File: config.mk
export PLATFORM = ihp-sg13g2
export DESIGN_NAME = controle_pipeline
export DESIGN_NICKNAME = d
export VERILOG_FILES = /design/src/rtl/controle_pkg.sv /design/src/rtl/controle_pipeline_contador.sv /design/src/rtl/controle_pipeline.sv
export SDC_FILE = /design/constraint.sdc
export NUM_CORES = 1
export LEC_CHECK = 0
export ABC_AREA = 1
export BUFFER_PORTS_ARGS = -buffer_cell sg13g2_buf_2
export CORE_MARGIN = 20
export CORE_UTILIZATION = 40
export DETAILED_ROUTE_END_ITERATION = 8
export HOLD_SLACK_MARGIN = 0.12
export PLACE_DENSITY = 0.58
export SKIP_CTS_REPAIR_TIMING = 1
export SYNTH_ARGS = -nofsm -noshare
export SYNTH_HDL_FRONTEND = slang
export SYNTH_SLANG_ARGS = --single-unit
File: constraint.sdc
create_clock -name clock -period 2.4 [get_ports clock]
set_input_delay 0.48 -clock clock [delete_from_list [all_inputs] [get_ports clock]]
set_output_delay 0.48 -clock clock [all_outputs]
set_load 0.05 [all_outputs]
File: src/rtl/controle_pkg.sv
// Shared types and constants for the pipeline stall/flush sequencer.
// State encoding, HALT opcode and drain length live here.
package controle_pkg;

  typedef enum logic [2:0] {
    RUN      = 3'd0,
    MEM_WAIT = 3'd1,
    DRAIN    = 3'd2,
    HALTED   = 3'd3,
    ERRO     = 3'd4
  } estado_t;

  localparam logic [5:0] HALT_OPCODE  = 6'b111111;
  localparam int         DRAIN_CYCLES = 3;

  // Enable vector order: PC, IFID, IDEX, EXMEM, MEMWB
  localparam logic [4:0] EN_ALL  = 5'b11111;
  localparam logic [4:0] EN_NONE = 5'b00000;
  localparam logic [4:0] EN_BUB  = 5'b00111;

endpackage

File: src/rtl/controle_pipeline_contador.sv
// Saturating up-counter used for the pipeline statistics.
// Holds at all-ones instead of wrapping.
module contador_saturado #(
  parameter int W = 16
) (
  input  logic         clock,
  input  logic         reset_n,
  input  logic         inc,
  output logic [W-1:0] count
);

  logic [W-1:0] r_count;

  always_ff @(posedge clock or negedge reset_n) begin
    if (!reset_n) begin
      r_count <= '0;
    end else if (inc && (r_count != '1)) begin
      r_count <= r_count + 1'b1;
    end
  end

  assign count = r_count;

endmodule

File: src/rtl/controle_pipeline.sv
// Central stall/flush sequencer: merges load-use, branch and memory
// handshake into pipeline enables, flushes and bubble select.
module controle_pipeline
  import controle_pkg::*;
#(
  parameter int TIMEOUT = 15,
  parameter int CNT_W   = 16
) (
  input  logic             clock,
  input  logic             reset_n,
  input  logic             memRead_EXMEM,
  input  logic             memWrite_EXMEM,
  input  logic             mem_ack,
  input  logic             loadUse,
  input  logic             PCSrc,
  input  logic             halt_ID,
  output logic             mem_req,
  output logic             PCWrite,
  output logic             IFIDWrite,
  output logic             IDEXWrite,
  output logic             EXMEMWrite,
  output logic             MEMWBWrite,
  output logic             flushIFID,
  output logic             flushIDEX,
  output logic             flushEXMEM,
  output logic             hazardMux,
  output logic             halted,
  output logic             erro,
  output logic [CNT_W-1:0] stall_count,
  output logic [CNT_W-1:0] flush_count
);

  localparam int         WW     = $clog2(TIMEOUT + 1);
  localparam logic [WW-1:0] W_LAST = WW'(TIMEOUT - 1);
  localparam logic [1:0] D_LAST = 2'(DRAIN_CYCLES - 1);

  estado_t       r_state;
  estado_t       r_ret;
  logic [WW-1:0] r_wait;
  logic [1:0]    r_drain;

  estado_t       w_next;
  estado_t       w_ret_next;
  logic [WW-1:0] w_wait_next;
  logic [1:0]    w_drain_next;
  logic [4:0]    w_en;
  logic          w_flush;
  logic          w_bub;
  logic          w_req;
  logic          w_halted;
  logic          w_erro;
  logic          w_acc;
  logic          w_stall;
  logic          w_active;
  logic          w_stall_inc;
  logic          w_flush_inc;

  assign w_acc   = memRead_EXMEM | memWrite_EXMEM;
  assign w_stall = w_acc & ~mem_ack;

  always_ff @(posedge clock or negedge reset_n) begin
    if (!reset_n) begin
      r_state <= RUN;
      r_ret   <= RUN;
      r_wait  <= '0;
      r_drain <= '0;
    end else begin
      r_state <= w_next;
      r_ret   <= w_ret_next;
      r_wait  <= w_wait_next;
      r_drain <= w_drain_next;
    end
  end

  always_comb begin
    w_next       = r_state;
    w_ret_next   = r_ret;
    w_wait_next  = r_wait;
    w_drain_next = r_drain;
    w_en         = EN_ALL;
    w_flush      = 1'b0;
    w_bub        = 1'b0;
    w_req        = 1'b0;
    w_halted     = 1'b0;
    w_erro       = 1'b0;
    w_flush_inc  = 1'b0;
    case (r_state)
      RUN: begin
        w_req = w_acc;
        if (w_stall) begin
          w_en        = EN_NONE;
          w_next      = MEM_WAIT;
          w_ret_next  = RUN;
          w_wait_next = '0;
        end else if (PCSrc) begin
          w_flush     = 1'b1;
          w_flush_inc = 1'b1;
        end else if (loadUse) begin
          w_en  = EN_BUB;
          w_bub = 1'b1;
        end else if (halt_ID) begin
          w_next       = DRAIN;
          w_drain_next = '0;
        end
      end
      DRAIN: begin
        w_req = w_acc;
        if (w_stall) begin
          w_en        = EN_NONE;
          w_next      = MEM_WAIT;
          w_ret_next  = DRAIN;
          w_wait_next = '0;
        end else if (PCSrc) begin
          // halt was fetched on the wrong path
          w_flush     = 1'b1;
          w_flush_inc = 1'b1;
          w_next      = RUN;
        end else begin
          w_en  = EN_BUB;
          w_bub = 1'b1;
          if (r_drain == D_LAST) begin
            w_next = HALTED;
          end else begin
            w_drain_next = r_drain + 1'b1;
          end
        end
      end
      MEM_WAIT: begin
        w_req = w_acc;
        if (mem_ack) begin
          w_next = r_ret;
        end else begin
          w_en = EN_NONE;
          if (r_wait == W_LAST) begin
            w_next = ERRO;
          end else begin
            w_wait_next = r_wait + 1'b1;
          end
        end
      end
      HALTED: begin
        w_en     = EN_NONE;
        w_halted = 1'b1;
      end
      ERRO: begin
        w_en   = EN_NONE;
        w_erro = 1'b1;
      end
      default: begin
        w_en   = EN_NONE;
        w_next = RUN;
      end
    endcase
  end

  assign w_active = (r_state == RUN) | (r_state == DRAIN) |
                    (r_state == MEM_WAIT);
  assign w_stall_inc = w_active & ~w_en[4];

  // request is dropped as soon as reset asserts
  assign mem_req    = w_req & reset_n;
  assign PCWrite    = w_en[4];
  assign IFIDWrite  = w_en[3];
  assign IDEXWrite  = w_en[2];
  assign EXMEMWrite = w_en[1];
  assign MEMWBWrite = w_en[0];
  assign flushIFID  = w_flush;
  assign flushIDEX  = w_flush;
  assign flushEXMEM = w_flush;
  assign hazardMux  = w_bub;
  assign halted     = w_halted;
  assign erro       = w_erro;

  contador_saturado #(.W(CNT_W)) u_stall_cnt (
    .clock   (clock),
    .reset_n (reset_n),
    .inc     (w_stall_inc),
    .count   (stall_count)
  );

  contador_saturado #(.W(CNT_W)) u_flush_cnt (
    .clock   (clock),
    .reset_n (reset_n),
    .inc     (w_flush_inc),
    .count   (flush_count)
  );

endmodule

Yosys cells after proc, flatten, opt, wreduce, memory -nomap -nowiden
Cells that the tools add are included.
{"block": "classes", "n_addsub": 4, "n_mul": 0, "n_div": 0, "magnitude_cmp": 0, "n_eq_ne": 25, "n_shift": 0, "mux": 44, "bitwise": 9, "n_reduce_logical": 12}
{"cell": "2-to-1 mux 3 bit", "n": 11}
{"cell": "adder 16 x 1 -> 16 bit (second input constant)", "n": 2}
{"cell": "inequality test 16 bit (second input constant)", "n": 2}
{"cell": "2-to-1 mux 5 bit", "n": 6}
{"cell": "inequality test 2 bit (second input constant)", "n": 11}
{"cell": "case mux 5 bit (3 select lines)", "n": 1}
{"cell": "2-to-1 mux 2 bit", "n": 7}
{"cell": "2-to-1 mux 4 bit", "n": 3}
{"cell": "inequality test 3 bit (second input constant)", "n": 4}
{"cell": "case mux 3 bit (4 select lines)", "n": 1}
{"cell": "2-to-1 mux 1 bit", "n": 11}
{"cell": "case mux 4 bit (2 select lines)", "n": 1}
{"cell": "AND reduction 8 bit", "n": 1}
{"cell": "== test 3 x 2 -> 1 bit (second input constant)", "n": 2}
{"cell": "case mux 3 bit (2 select lines)", "n": 1}
{"cell": "AND reduction 6 bit", "n": 1}
{"cell": "adder 4 x 1 -> 4 bit (second input constant)", "n": 1}
{"cell": "== test 4 bit (second input constant)", "n": 1}
{"cell": "inequality test 4 bit (second input constant)", "n": 1}
{"cell": "case mux 2 bit (2 select lines)", "n": 1}
{"cell": "AND reduction 4 bit", "n": 1}
{"cell": "nonzero test 2 bit", "n": 2}
{"cell": "OR reduction 2 bit", "n": 2}
{"cell": "AND 1 bit", "n": 3}
{"cell": "12 further kinds", "n": 17}
{"block": "word_totals", "register_bits": 44, "latch_bits": 0, "ram_bits": 0, "mem_bits_ro": 0, "inputBits": 8, "n_memories": 0}

Logic depth before layout (Yosys ltp)
{"block": "depth", "depth_word": 7, "mapped_depth": 12, "depth_no_buf": 11}

Modules after synthesis
From an unflattened synthesis, not the netlist that was laid out.
{"block": "unflattened", "cells_unflattened": 331, "area_unflattened_um2": 4639.4}
{"mod": "contador_saturado", "instances": 2, "cells_per_inst": 107, "area_each_um2": 1627.5}
{"mod": "controle_pipeline", "instances": 1, "cells_per_inst": 117, "area_each_um2": 1384.4}

Worst setup path after synthesis
No wires, ideal clock.
{"block": "synth_timing", "path_type": "input port to output port", "from": "in memRead_EXMEM", "to": "out PCWrite", "arrival_ps": 1623, "required_ps": 1920, "slack_ps": 297, "stages": 8, "path_buffers": 1, "path_cell_list": "nor2_1 nor2_1 nor2_1 inv_1 nor2_1 inv_1 o21ai_1 buf_1"}
{"block": "synth_via", "elab_chain_len": 4}
{"item": "start: declaration", "line_no": "controle_pipeline.sv:11", "source": "input logic memRead_EXMEM,"}
{"item": "OR 1 bit *", "line_no": "controle_pipeline.sv:58", "source": "assign w_acc = memRead_EXMEM | memWrite_EXMEM;"}
{"item": "AND 1 bit *", "line_no": "controle_pipeline.sv:59", "source": "assign w_stall = w_acc & ~mem_ack;"}
{"item": "2-to-1 mux 5 bit (on tied branches)", "line_no": "controle_pipeline.sv:108, controle_pipeline.sv:90"}
{"item": "case mux 5 bit (3 select lines) *", "line_no": "controle_pipeline.sv:87", "source": "case (r_state)"}
{"item": "end: declaration", "line_no": "controle_pipeline.sv:18", "source": "output logic PCWrite,"}
Every way passes the cells marked *; elsewhere a longest branch is shown, timed or not.

Final worst setup path
{"block": "layout_timing", "from": "reg u_flush_cnt.r_count[0], in the netlist u_flush_cnt.count[0]", "to": "reg u_flush_cnt.r_count[11], in the netlist u_flush_cnt.count[11]"}
{"block": "layout_via", "elab_chain_len": 2}
{"item": "start: declaration", "line_no": "controle_pipeline_contador.sv:12", "source": "logic [W-1:0] r_count;"}
{"item": "start signal: assignment", "line_no": "controle_pipeline_contador.sv:18", "source": "r_count <= r_count + 1'b1;"}
{"item": "branches (longest 2 deep; another with adder 16 x 1 -> 16 bit)"}
Several ways; the timed one is not identified.
A chain may end at the register's enable or synchronous reset.

==> flow_summary.toml <==
[global_route]
grt_max_degree = 9
overflow = 0
grtUsagemetal2_pct = 12.9
grtUsageTotal_pct = 5.29
grt_pass1_vias = 2238
antenna_found_initial = 0
busiest_layer = "Metal2"
grt_use_metal3_pct = 8.72
gr-usage-metal4_pct = 0
grt_pass1_wl_um = 12900

[pwr]
clkPwrFrac_pct = 24.4
p_total_mw = 1.26
ir_drop_v = 0.00269
p_sw_share_pct = 14.2
p_int_mw = 1.08
switchingPower_mw = 0.178
power_density_nw_per_um2 = 249
pwr-share-seq_pct = 73.8
p_leak_nw = 340
comb_power_share_pct = 1.8

[floorplan]
start_util_pct = 42.7
die_width_um = 145
core_um2 = 10200
die_height_um = 145
n_tap_cell = 0
rows = 26
dieArea_um2 = 20900
ioPinCount = 52

[critical_path]
r2r_cells = 11
path_class = "reg2reg"
rrSetupSlack_ps = 310
end_kind = "register"
worstPathRequired_ps = 2510
r2r_end = "u_flush_cnt.count[11]$_DFFE_PN0P_"
arrival_ps = 2200
cp-start-kind = "register"
cp_max_fo = 8
r2r-start = "u_flush_cnt.count[0]$_DFFE_PN0P_"

[yosys]
synthDistinctLibCells = 24
synth_seq_cells = 42
yosys_most_used_dff = "dfrbpq_1"
ys_seq_area_share_pct = 47.1
synth_nets = 318
avgSynthCellArea_um2 = 14.1
syn_area_um2 = 4370
syn-instance-count = 310
yosysWarnings = 1

[cells_and_area]
final_common_cell = "nand2_1"
diodes = 0
drive_above_1_share_pct = 20.8
syn_to_final_growth_pct = 15.2
final_cell_mix = "nand2_1 (58), buf_2 (52), inv_1 (48), dfrbpq_1 (42), nand3_1 (37)"
nets = 388
instances_no_fill = 384
finish.utilization_pct = 49.2

[detailed_routing]
drt-metal2-wl_um = 4140
metal3_length_um = 3450
wl_per_cell_um = 19.9
wl_metal4_um = 60
drtIter0Drc = 94
ant_nets = 0
drc = 0
vias = 2068
wirelength_um = 7650
vias_per_cell = 5.39
dr.pass1.iters = 4

[timing]
setup_tns_ps = 0
worst_pin_slew_ps = 295
setup_ws_ps = 312
rsz0062_at_grt = "false"
hold_violations = 0
finalCriticalPeriod_ps = 2090
slew_headroom_pct = 88.2
min_period_over_period_pct = 87.0
clock-skew-final_ps = 5.22
slew_violations = 0
drv_fanout = 0
finalSetupViolCount = 0
timing.fmax_mhz = 479

[cts]
numCtsBuffers = 9
cts_max_path_buffers = 2
cts_root_buffer = "buf_4"
h-tree-depth = 3
cts_tree = "done"
cts_num_sinks = 42
clock_latency_ps = 230
clk_pin_slew_ps = 50

[place]
place_ws_ps = 313
placed_cells = 369
hpwl_um = 6100
gp_congestion = 0.507
port_buffers = 51

[job]
drv_cap = 0

[outcome]
status = "completed"

[worst_hold_path]
hold_path_class = "reg2reg"
hold_depth = 2
hold_end = "u_stall_cnt.count[8]$_DFFE_PN0P_"
min_from = "u_stall_cnt.count[8]$_DFFE_PN0P_"
==> flip-flops by register name, summed over array words and instances, names as in the netlist <==
name               flops
r_drain                2
r_ret                  1
r_state                3
r_wait                 4
u_flush_cnt.count     16
u_stall_cnt.count     16
==> layer usage <==
metal / part of all wire (%) / up-vias
Metal5: 0 / -
Metal4: 0.78 / 0
Metal3: 45 / 14
Metal2: 54 / 889
Metal1: - / 1165
==> cells in the mapped netlist, types with 7 or more instances <==
cell	number	area, um^2
xnor2_1	8	116
nand2_2	13	142
dfrbpq_1	42	2060
nor2_1	26	189
nor2b_1	10	90.7
nand2_1	58	421
buf_1	8	58.1
a21oi_1	14	127
nand3_1	37	336
inv_1	42	229
nor3_1	7	63.5
xor2_1	7	102
o21ai_1	12	109
==> critical path, stage by stage (launching register included) <==
cell	delay [ps]
dfrbpq_1	240
nand2_2	100
nor3_2	160
nand4_1	250
nor3_2	180
nand3_1	210
nor3_2	200
nand3_1	160
nand2_2	110
buf_1	240
nand2_2	70
nand2_1	40
==> worst max path at each step <==
stage,from,end,slack [ps]
2_1_floorplan,memRead_EXMEM,PCWrite,300
3_3_place_gp,u_flush_cnt.count[0]$_DFFE_PN0P_,u_flush_cnt.count[11]$_DFFE_PN0P_,420
3_5_place_dp,u_flush_cnt.count[0]$_DFFE_PN0P_,u_flush_cnt.count[11]$_DFFE_PN0P_,310
4_1_cts,u_flush_cnt.count[0]$_DFFE_PN0P_,u_flush_cnt.count[11]$_DFFE_PN0P_,290
5_1_grt,u_flush_cnt.count[0]$_DFFE_PN0P_,u_flush_cnt.count[6]$_DFFE_PN0P_,60
6_report,u_flush_cnt.count[0]$_DFFE_PN0P_,u_flush_cnt.count[11]$_DFFE_PN0P_,310
==> power groups by stage <==
stage	clock, mW	sequential [mW]	combinational (mW)
6_report	0.307	0.927	0.0231
5_1_grt	0.352	0.925	0.0259
4_1_cts	0.322	0.926	0.0239
3_5_place_dp	0	0.939	0.0236
3_3_place_gp	0	0.939	0.0237
2_1_floorplan	0	0.941	0.00471
==> per-stage QoR <==
step | cell area, um^2 | hold slack, ps
5_1_grt | 5040 | 329
6_report | 5040 | 305
3_3_place_gp | 4870 | 291
3_5_place_dp | 4870 | 296
4_1_cts | 5040 | 309
2_1_floorplan | 4370 | 281
==> area by class of cell <==
| class | instances | area, um^2 |
|---|---|---|
| multi-input cells | 215 | 1980 |
| clock buffers | 9 | 131 |
| repair buffers | 70 | 602 |
| fillers | 632 | 5200 |
| inverters | 42 | 229 |
| clock inverters | 6 | 32.7 |
| flip-flops and latches | 42 | 2060 |
==> kinds of logic (layout without fill, tap and decap cells) <==
family	count (synthesis)	in the layout	synth area share, %
AO/OA/AOI/OAI	30	30	6.47
XOR/XNOR	15	15	4.98
buffers and inverters	53	127	7.51
flip-flops	42	42	47.1
multiplexers	2	2	0.830
AND/OR/NAND/NOR	168	168	33.1
No activity file was read; power rests on OpenSTA's default activity.
